File: config.mk
export PLATFORM = asap7
export DESIGN_NAME = tdes_round_sequencer
export DESIGN_NICKNAME = d
export VERILOG_FILES = /design/src/rtl/tdes_round_sequencer.sv
export SDC_FILE = /design/constraint.sdc
export NUM_CORES = 1
export LEC_CHECK = 0
export ABC_AREA = 1
export BUFFER_PORTS_ARGS = -buffer_cell BUFx2_ASAP7_75t_R
export CORE_UTILIZATION = 53
export CORNER = TC
export DETAILED_ROUTE_END_ITERATION = 8
export GPL_ROUTABILITY_DRIVEN = 0
export PLACE_DENSITY_LB_ADDON = 0.25
export SLEW_MARGIN = 20
export SYNTH_ARGS = -nofsm -noshare
export SYNTH_HDL_FRONTEND = slang
export SYNTH_SLANG_ARGS = --single-unit
File: constraint.sdc
# times in ps, capacitances in fF
create_clock -name clk -period 290 [get_ports clk]
set_input_delay 58 -clock clk [delete_from_list [all_inputs] [get_ports clk]]
set_output_delay 58 -clock clk [all_outputs]
set_load 1 [all_outputs]
File: src/rtl/tdes_round_sequencer.sv
// tdes_round_sequencer: Feistel round sequencer for DES/TDES, owns L/R and drives the key schedule
module tdes_round_sequencer #(
    parameter int NUM_PASSES = 3
) (
    input  logic        clk,
    input  logic        n_rst,
    input  logic        clear,
    input  logic        in_valid,
    output logic        in_ready,
    input  logic [63:0] in_block,
    input  logic        decrypt,
    output logic [31:0] f_r,
    input  logic [31:0] f_result,
    output logic [1:0]  key_sel,
    output logic        key_dir,
    output logic        key_load,
    output logic        key_step,
    output logic [1:0]  key_shift,
    output logic [1:0]  pass_idx,
    output logic [3:0]  round_idx,
    output logic        busy,
    output logic        out_valid,
    input  logic        out_ready,
    output logic [63:0] out_block
);
    localparam logic [1:0] st_idle  = 2'd0;
    localparam logic [1:0] st_key   = 2'd1;
    localparam logic [1:0] st_round = 2'd2;
    localparam logic [1:0] st_done  = 2'd3;

    logic [1:0]  state;
    logic [31:0] l, r;
    logic        mode;

    always_ff @(posedge clk or negedge n_rst) begin
        if (!n_rst) begin
            state     <= st_idle;
            l         <= '0;
            r         <= '0;
            mode      <= 1'b0;
            pass_idx  <= '0;
            round_idx <= '0;
        end else if (clear) begin
            state     <= st_idle;
            pass_idx  <= '0;
            round_idx <= '0;
        end else begin
            case (state)
                st_idle: if (in_valid) begin
                    {l, r}   <= in_block;
                    mode     <= decrypt;
                    pass_idx <= '0;
                    state    <= st_key;
                end
                st_key: begin
                    round_idx <= '0;
                    state     <= st_round;
                end
                st_round: if (round_idx != 4'd15) begin
                    l         <= r;
                    r         <= l ^ f_result;
                    round_idx <= round_idx + 4'd1;
                end else begin
                    // last round skips the swap so {L,R} already holds {R16,L16}
                    l         <= l ^ f_result;
                    round_idx <= '0;
                    if (pass_idx == 2'(NUM_PASSES - 1)) begin
                        state <= st_done;
                    end else begin
                        pass_idx <= pass_idx + 2'd1;
                        state    <= st_key;
                    end
                end
                default: if (out_ready) begin
                    pass_idx <= '0;
                    state    <= st_idle;
                end
            endcase
        end
    end

    // EDE/DED: key order reverses with mode, direction alternates per pass
    always_comb begin
        in_ready  = state == st_idle;
        key_load  = state == st_key;
        key_step  = state == st_round;
        busy      = key_load || key_step;
        out_valid = state == st_done;
        f_r       = r;
        out_block = {l, r};
        key_dir   = NUM_PASSES == 1 ? mode : mode ^ pass_idx[0];
        key_sel   = NUM_PASSES == 1 ? 2'd0 : mode ? 2'd2 - pass_idx : pass_idx;
        key_shift = !key_step ? 2'd0 :
                    round_idx == 4'd0 ? {1'b0, ~key_dir} :
                    (round_idx == 4'd1 || round_idx == 4'd8 || round_idx == 4'd15) ? 2'd1 : 2'd2;
    end
endmodule

==> flow_summary.yaml, run 1 <==
outcome:
  status: "finished with violations"
  violations: "setup timing"
floorplan:
  start_util: 0.540
  rows: 45
  dieHeight_um: 14.3
  die_w_um: 14.3
  ios: 214
  core_um2: 150
  die_area_um2: 206
sta:
  finalHoldViolations: 0
  finalCriticalPeriod_ps: 304
  max_clock_freq_mhz: 3290
  period_share: 1.05
  finalSetupTns_ps: -27.6
  maxSlewViolCount: 0
  max_slew_margin: 0.369
  setup_viol: 2
  tightest_slew_ps: 202
  rsz0062_at_grt: "yes"
  fin_worst_skew_ps: 3.72
  setup_ws_ps: -13.9
  fin_worst_hold_slack_ps: 7.73
worst_setup_path:
  critical_path_class: "register to output port"
  path_max_fanout: 4
  cpPeakStageDelay_ps: 66
  startpoint_type: "register"
  crit_top_cell: "BUFx3"
  critical_path_arrival_ps: 246
  cp_top_family: "flip-flops"
  path_buf_inv: 2
  worst_ep_required_time_ps: 232
  crit_slowest_cell: "DFFASRHQNx1"
  crit_chain: "BUFx3 > OA211x2 > NOR2x1 > AND2x2 > BUFx3"
  crit_path_end_kind: "output port"
cells_and_area:
  drive_gt1_frac: 0.404
  syn_to_final_growth_pct: 27.4
  nets: 979
  n_antenna_cell: 0
  fin_util: 0.688
yosys:
  ys_async_sr_fraction: 1.00
  synth_comb_area_leader: "compound AO/OA/AOI/OAI gates"
  synth-seq-cells: 73
  synth_area_um2: 80.8
  netlist_instances: 616
  synthAdderAreaFrac: 0
  yosys.area_share.simple: 0.100
  synth.distinct_cells: 28
  synth_xor_area_frac: 0.0675
  synth_compound_area_frac: 0.370
  synth_top_flop_cell: "DFFASRHQNx1"
  syn_avg_cell_area_um2: 0.131
  seq_area_frac_synth: 0.343
  yosysWarnings: 1
drt:
  routed_wl_mm: 1.86
  dr.pass1.iters: 5
  wl_m4_um: 221
  drc: 0
  wire_per_inst_um: 1.92
  antenna_left: 0
  drtIter0Drc: 109
  via_count: 6464
  vias_per_cell: 6.66
  wl_m3_um: 900
  wl_m2_um: 641
worst_hold_path:
  hold_path.class: "input port to async pin"
cts:
  cts_buffers: 9
  clock_sinks: 73
  clockRootBuffer: "BUFx4"
  cts_tree: "done"
  ctsHoldBuffers: 0
  clkTransAtPathRegs_ps: 23
  ctsHtreeMaxLevel: 3
  clk_latency_ps: 63
  cts_max_path_buffers: 2
grt:
  grt_pass1_vias: 6347
  grt_usage: 0.111
  grt_max_degree: 74
  grt_pass1_wl_mm: 2.99
  overflow: 0
power:
  leakagePower_nw: 76.0
  cellPowerDensity_nw_per_um2: 13300
  peakVddDrop_uv: 3460
  finalPower_w: 0.00137
placed_design:
  dp_hpwl_mm: 1.42
  port_buffers: 213
job:
  maxCapViolations: 0
-- path summary, 6_finish.rpt --
kind | depth (start not counted) | slack [ps] | startpoint | endpoint
max in group asynchronous | 2 | 210 | n_rst | l[17]
worst min register to register | 3 | 73 | f_r[9] | l[9]
min in group clk | 2 | 15 | decrypt | mode
worst max register to register | 9 | 6 | state[0] | l[27]
worst max-delay path | 5 | -14 | round_idx[1] | key_shift[1]
worst min-delay path | 2 | 8 | n_rst | l[27]
-- cells in the mapped netlist, types with 4 or more instances --
cell,n,share of area
XNOR2x2,30,0.060
BUFx2,64,0.058
INVx1,78,0.042
NAND2x2,4,0.0072
DFFASRHQNx1,73,0.34
NAND2x1,17,0.018
BUFx4f,4,0.0058
AND2x2,36,0.039
AO21x1,35,0.038
AOI21x1,97,0.14
OAI21x1,128,0.18
BUFx3,4,0.0043
NOR2x1,19,0.021
XOR2x2,4,0.0079
-- cells by family (layout without fill, tap and decap cells) --
group	count (synthesis)	in the layout
other	1	73
buffers and inverters	157	350
AND/OR/NAND/NOR	86	86
XOR/XNOR	34	34
AO/OA/AOI/OAI	265	265
flip-flops	73	73
-- per-stage QoR --
stage          worst slack (ps)  instances  cell area [um^2]
2_1_floorplan              7.55        688              83.9
3_3_place_gp               11.8        941              99.4
3_5_place_dp               4.27        941              99.4
4_1_cts                   -16.7        969               102
5_1_grt                   -24.6        971               103
6_report                  -13.9        971               103
-- layout by cell type (no fill, tap or decap) --
master | Yosys | layout
BUFx2 | 64 | 214
OAI21x1 | 128 | 128
AOI21x1 | 97 | 97
INVx1 | 78 | 77
DFFASRHQNx1 | 73 | 73
TIEHIx1 | 1 | 73
AO21x1 | 35 | 35
AND2x2 | 36 | 34
XNOR2x2 | 30 | 30
BUFx3 | 4 | 30
NOR2x1 | 19 | 18
NAND2x1 | 17 | 14
BUFx6f | 3 | 11
BUFx4 | 1 | 9
NAND2x2 | 4 | 7
XOR2x2 | 4 | 4
AND3x1 | 3 | 3
NOR2x2 | 1 | 2
INVx2 | 3 | 2
AND2x4 | 0 | 2
OA21x2 | 2 | 2
NOR3x1 | 2 | 2
NAND3x1 | 2 | 2
INVx3 | 0 | 1
INVx5 | 0 | 1
OA211x2 | 1 | 1
AO22x1 | 1 | 1
OR2x2 | 1 | 1
OAI22x1 | 1 | 1
OR3x1 | 1 | 1
BUFx8 | 0 | 1
BUFx24 | 0 | 1
BUFx10 | 0 | 1
BUFx12f | 0 | 1
BUFx4f | 4 | 1
-- area by class of cell --
cell class / instances / area (um^2)
fill: 815 / 46.7
multi-input combinational: 385 / 43.8
sequential: 73 / 27.7
timing repair buffer: 254 / 20.5
inverter: 81 / 3.66
tie: 73 / 3.19
tap: 90 / 2.62
clock buffer: 15 / 1.46
-- sequential cells by signal, summed over array words and instances (netlist names) --
| register | flops |
|---|---|
| f_r | 32 |
| l | 32 |
| mode | 1 |
| pass_idx | 2 |
| round_idx | 4 |
| state | 2 |
-- where the power goes --
group,internal [W],switching [W],leakage [nW]
Combinational,0.000342,0.000375,61.5
Sequential,0.000387,0.0000781,12.8
Clock,0.0000840,0.000100,1.65
-- timing repair --
action,CTS,global route
pin swaps,7,4
gates cloned,0,0
setup endpoints to repair,6,6
setup buffers,13,2
resized for setup,8,12
-- layer usage --
layer	part of all wire	track usage	vias up
M1	-	-	2417
M2	0.34	0.244	3464
M3	0.48	0.220	460
M4	0.12	0.0358	123
M5	0.054	0.0434	0
M6	0	0	0
M7	0	0	-
Power figures use the tool's default switching activity.
==> run 2, diff against run 1 <==
--- a/config.mk
+++ b/config.mk
@@ -5,13 +5,13 @@
 export SDC_FILE = /design/constraint.sdc
 export NUM_CORES = 1
 export LEC_CHECK = 0
-export ABC_AREA = 1
 export BUFFER_PORTS_ARGS = -buffer_cell BUFx2_ASAP7_75t_R
-export CORE_UTILIZATION = 53
+export CORE_UTILIZATION = 52
 export CORNER = TC
 export DETAILED_ROUTE_END_ITERATION = 8
 export GPL_ROUTABILITY_DRIVEN = 0
 export PLACE_DENSITY_LB_ADDON = 0.25
+export SKIP_LAST_GASP = 1
 export SLEW_MARGIN = 20
 export SYNTH_ARGS = -nofsm -noshare
 export SYNTH_HDL_FRONTEND = slang
==> run 2 against run 1 <==
The run still ends with setup timing unresolved. Combinational power is 11% higher. Sequential share of layout area rose by 0.78 points. Non-clock buffer count up 17. Maximum frequency down 4.1%. Clock power rose by 14%. Power grew 7.3%. Sequential power decreased by 2%. First-iteration DRC count up 47%. Largest power group unchanged.
==> flow_summary.yaml, run 2 <==
cts:
  clockRootBuffer: "BUFx4"
  cts_buffers: 9
  cts_max_path_buffers: 2
  cts_tree: "done"
  ctsHoldBuffers: 0
  clock_sinks: 73
  clkTransAtPathRegs_ps: 24
  ctsHtreeMaxLevel: 3
  clk_latency_ps: 64
cells_and_area:
  fill_cells: 784
  final_common_cell: "BUFx2"
  nets: 957
  drive_gt1_frac: 0.621
  final_cell_mix: "BUFx2, INVx1, DFFASRHQNx1, TIEHIx1, OR2x2"
  syn_to_final_growth_pct: 28.9
  n_antenna_cell: 0
  fin_cells: 948
outcome:
  status: "finished with violations"
  violations: "setup timing"
yosys:
  synth_most_common_cell: "INVx1"
  synth_comb_area_leader: "compound AO/OA/AOI/OAI gates"
  synth_xor_area_frac: 0.0744
  synth_area_leader_cell: "DFFASRHQNx1"
  synth_top_flop_cell: "DFFASRHQNx1"
  ys_async_sr_fraction: 1.00
  yosysWarnings: 1
  synth.area.top_cells: "DFFASRHQNx1, OR2x2, XNOR2x2"
  synthTopCellsByCount: "INVx1, DFFASRHQNx1, BUFx2, OR2x2"
  synth_area_um2: 77.6
  synth-seq-cells: 73
  synth.top_cell.area_share: 0.357
  synth.distinct_cells: 29
  syn_avg_cell_area_um2: 0.133
  netlist_instances: 585
  yosys.area_share.simple: 0.157
  synthAdderAreaFrac: 0
  seq_area_frac_synth: 0.357
  synth_compound_area_frac: 0.278
floorplan:
  core_um2: 144
  die_area_um2: 202
  start_util: 0.538
  ios: 214
  die_w_um: 14.2
  rows: 44
  dieHeight_um: 14.2
sta:
  finalHoldViolations: 0
  finalCriticalPeriod_ps: 317
  max_clock_freq_mhz: 3160
  setup_viol: 6
  fin_worst_skew_ps: 4.76
  maxSlewViolCount: 0
  tightest_slew_ps: 161
  setup_ws_ps: -26.9
  rsz0062_at_grt: "yes"
  period_share: 1.09
  max_slew_margin: 0.495
job:
  maxCapViolations: 0
placed_design:
  port_buffers: 213
  dp_hpwl_mm: 1.50
  pre_cts_ws_ps: 20.4
  place_inst: 898
worst_setup_path:
  critical_path_arrival_ps: 259
  rr_worst_depth: 6
  worst_ep_required_time_ps: 232
  critical_path_class: "register to output port"
  worstReg2RegStart: "state[1]"
  r2r-end: "f_r[13]"
  path_max_fanout: 3
  crit_path_end_kind: "output port"
  rrSetupSlack_ps: -0.2
  startpoint_type: "register"
grt:
  use_m2: 0.283
  grt_pass1_vias: 6573
  use_m4: 0.0387
  overflow: 0
  grt_pass1_wl_mm: 3.28
  grt-busiest-layer: "M2"
  use_m3: 0.268
  grt_usage: 0.131
  grt_max_degree: 74
drt:
  dr.pass1.iters: 4
  routed_wl_mm: 2.23
  antenna_left: 0
  via_count: 6923
  drc: 0
  vias_per_cell: 7.30
  wire_per_inst_um: 2.36
  drtIter0Drc: 160
power:
  cellPowerDensity_nw_per_um2: 14700
  finalPower_w: 0.00147
  peakVddDrop_uv: 3390
  leakagePower_nw: 81.8
worst_hold_path:
  hold_path.class: "input port to async pin"
[run 2: cell types whose count changed in the layout (fill, tap and decap cells not counted), sizes merged, moves of 5 or more]
cell / change
OA22: +33
OAI21: -125
NAND2: -17
AND3: +5
OA21: +35
AND4: +35
NOR2: -11
AO22: +31
AOI21: -96
OA211: +36
OR2: +64
AND2: -33
BUF: +17
[run 2: worst max-delay path, cell delays in order, from the launching register on]
cell	delay [ps]
DFFASRHQNx1	67
BUFx3	28
OA211x2	34
INVx2	10
OA21x2	22
NOR2x1	11
BUFx3	22
[run 2: layer usage]
| layer | share of wire | up-vias | wire length (um) |
|---|---|---|---|
| M1 | - | 2441 | - |
| M2 | 0.31 | 3697 | 702 |
| M3 | 0.49 | 644 | 1080 |
| M4 | 0.14 | 141 | 312 |
| M5 | 0.060 | 0 | 134 |
| M6 | 0 | 0 | 0 |
| M7 | 0 | - | 0 |
[run 2: what timing repair did]
action                                  CTS  global route
setup buffers                            20            11
gates cloned                              3             3
resized for setup                        21            12
endpoints found under the setup margin    7            48
pin swaps                                 6             9
[run 2: area by class of cell]
type,count,area [um^2],share of cell area
Multi-Input combinational cell,350,39.7,0.397
Clock buffer,15,1.69,0.0169
Tap cell,88,2.57,0.0257
Tie cell,73,3.19,0.0319
Inverter,77,3.48,0.0348
Timing Repair Buffer,271,21.6,0.216
Clock inverter,1,0.0875,0.000875
Sequential cell,73,27.7,0.277
[run 2: how the worst max path moves through the flow]
stage            startpoint           end  slack [ps]  depth (start not counted)
6_report       round_idx[0]  key_shift[0]         -27                          6
5_1_grt        round_idx[0]  key_shift[0]         -34                          6
4_1_cts         pass_idx[0]  key_shift[0]         -22                          5
3_5_place_dp   round_idx[0]          l[5]          20                          5
3_3_place_gp   round_idx[0]          l[5]          26                          5
2_1_floorplan  round_idx[0]       f_r[10]          29                          7
[run 2: logic make-up (layout without fill, tap and decap cells)]
family | count (synthesis) | count (layout)
simple gates | 132 | 132
buf+inv | 161 | 364
flops | 73 | 73
compound gates | 182 | 182
other cells | 1 | 73
xor+xnor | 36 | 36
[run 2: through the flow]
step | cell area (um^2) | util | hold slack, ps | TNS (ps)
floorplan | 80.8 | - | 36.8 | 0
global placement | 94.3 | 0.653 | 76.1 | 0
detailed placement | 94.3 | 0.653 | 76.3 | 0
CTS | 98.7 | 0.684 | 10.8 | -78.6
global route | 100 | 0.693 | 7.69 | -134
finish | 100 | 0.693 | 10.5 | -70.7
[run 2: report_power, final]
| group | internal [W] | switching, W |
|---|---|---|
| clock network | 0.000105 | 0.000106 |
| logic | 0.000439 | 0.000358 |
| registers | 0.000406 | 0.0000519 |
| total | 0.000951 | 0.000516 |
==> run 3, diff against run 2 <==
--- a/config.mk
+++ b/config.mk
@@ -6,7 +6,7 @@
 export NUM_CORES = 1
 export LEC_CHECK = 0
 export BUFFER_PORTS_ARGS = -buffer_cell BUFx2_ASAP7_75t_R
-export CORE_UTILIZATION = 52
+export CORE_UTILIZATION = 47
 export CORNER = TC
 export DETAILED_ROUTE_END_ITERATION = 8
 export GPL_ROUTABILITY_DRIVEN = 0
==> constraint.sdc (replaced) <==
# times in ps, capacitances in fF
create_clock -name clk -period 282 [get_ports clk]
set_input_delay 56.4 -clock clk [delete_from_list [all_inputs] [get_ports clk]]
set_output_delay 56.4 -clock clk [all_outputs]
set_load 1 [all_outputs]
==> run 3 against run 2 <==
The run still ends with setup timing unresolved. Critical path type unchanged. Highest routed layer unchanged. Clock power down 7%. Non-clock buffer count up 9. First-iteration DRC count up 5.6%. Largest power group unchanged. Critical path depth down 1. Wire length up 4.8%.
==> flow_summary.yaml, run 3 (synthesis gave the netlist of run 2 again) <==
outcome:
  status: "finished with violations"
  violations: "setup timing"
worst_setup_path:
  crit_path_end_kind: "output port"
  path_buf_inv: 3
  crit_slowest_cell: "DFFASRHQNx1"
  path_max_fanout: 35
  worst_ep_required_time_ps: 226
  critical_path_arrival_ps: 259
  critical_path_class: "register to output port"
  cp_top_family: "flip-flops"
  cpPeakStageDelay_ps: 77
  crit_chain: "INVx2 > NAND2x2 > BUFx10 > NOR2x1 > BUFx3"
  startpoint_type: "register"
drt:
  wire_per_inst_um: 2.44
  antenna_left: 0
  vias_per_cell: 7.23
  dr.pass1.iters: 4
  routed_wl_mm: 2.34
  drc: 0
  drtIter0Drc: 169
  via_count: 6936
sta:
  max_clock_freq_mhz: 3170
  period_share: 1.12
  max_slew_margin: 0.484
  setup_viol: 16
  setup_ws_ps: -33.3
  finalSetupTns_ps: -105
  rsz0062_at_grt: "yes"
  tightest_slew_ps: 165
  finalHoldViolations: 0
  maxSlewViolCount: 0
  finalCriticalPeriod_ps: 315
  fin_worst_skew_ps: 3.79
grt:
  grt_pass1_vias: 6549
  grt_pass1_wl_mm: 3.45
  grt_usage: 0.123
  overflow: 0
  grt_max_degree: 74
cells_and_area:
  drive_gt1_frac: 0.627
  n_antenna_cell: 0
  final_cell_mix: "BUFx2, DFFASRHQNx1, TIEHIx1"
  syn_to_final_growth_pct: 30.6
  seqCellArea_um2: 27.7
  fill_cells: 880
  multi_input_area_um2: 39.7
  final_common_cell: "BUFx2"
  nets: 966
floorplan:
  dieHeight_um: 14.9
  rows: 47
  die_w_um: 14.9
  die_area_um2: 221
  start_util: 0.478
  ios: 214
  core_um2: 162
cts:
  ctsHoldBuffers: 0
  ctsHtreeMaxLevel: 3
  cts_buffers: 9
  cts_max_path_buffers: 2
  clockRootBuffer: "BUFx4"
  clkTransAtPathRegs_ps: 22
  cts_tree: "done"
  clk_latency_ps: 63
  clock_sinks: 73
worst_hold_path:
  hold_path.class: "input port to async pin"
placed_design:
  dp_hpwl_mm: 1.53
  port_buffers: 213
job:
  maxCapViolations: 0
power:
  peakVddDrop_uv: 4030
  finalPower_w: 0.00149
  leakagePower_nw: 85.6
  cellPowerDensity_nw_per_um2: 14700
## run 3: cell types whose count changed in the layout (fill, tap and decap cells not counted), moves of 2 or more
| cell | before | now |
|---|---|---|
| BUFx12f | 1 | 3 |
| BUFx2 | 212 | 209 |
| BUFx4 | 12 | 15 |
| BUFx6f | 8 | 13 |
| INVx1 | 73 | 70 |
| INVx3 | 1 | 3 |
## run 3: worst paths after layout
kind | from | endpoint | slack, ps | depth (start not counted)
setup / recovery | state[1] | key_shift[0] | -33 | 5
hold / removal | n_rst | l[21] | 10 | 2
setup reg to reg | state[1] | pass_idx[1] | -4 | 6
hold reg to reg | f_r[24] | f_r[24] | 75 | 2
max in group asynchronous | n_rst | mode | 216 | 2
min in group clk | decrypt | mode | 13 | 2
## run 3: where the power goes
group | switching, W | internal, W | total (W)
clock | 0.000105 | 0.0000910 | 0.000196
combinational | 0.000367 | 0.000456 | 0.000823
sequential | 0.0000538 | 0.000418 | 0.000472
total | 0.000526 | 0.000965 | 0.00149
## run 3: area by class of cell
| type | instances | share of cell area |
|---|---|---|
| multi-input cells | 350 | 0.391 |
| well taps | 94 | 0.0270 |
| inverters | 77 | 0.0349 |
| clock buffers | 13 | 0.0142 |
| tie cells | 73 | 0.0315 |
| repair buffers | 280 | 0.228 |
| flip-flops and latches | 73 | 0.273 |
## run 3: through the flow
stage	cell area (um^2)	worst slack [ps]	utilization	hold slack [ps]	cells
4_1_cts	98.9	-30.2	0.609	10.8	944
6_report	101	-33.3	0.624	9.73	960
3_5_place_dp	95.0	12.1	0.585	75.9	908
5_1_grt	101	-42.1	0.624	7.89	960
3_3_place_gp	95.0	16.9	0.585	76.1	908
2_1_floorplan	80.8	21.0	-	35.2	657
## run 3: timing repair
action	CTS	global route
setup endpoints to repair	7	73
setup buffers	20	16
hold endpoints to repair	0	0
pin swaps	5	5
cloned	3	5
gates resized for setup	16	26
## run 3: layer usage
| layer | wire, um | global-route usage |
|---|---|---|
| M4 | 320 | 0.0437 |
| M2 | 771 | 0.267 |
| M7 | 0 | 0 |
| M6 | 0 | 0 |
| M3 | 1130 | 0.242 |
| M5 | 120 | 0.0493 |
## run 3: worst reg2reg max path: cells and delay by family, from the launching register on
kind,cells,stage delay (ps)
flip-flops,1,79
AND/OR/NAND/NOR,1,54
AO/OA/AOI/OAI,2,49
buffers and inverters,3,89
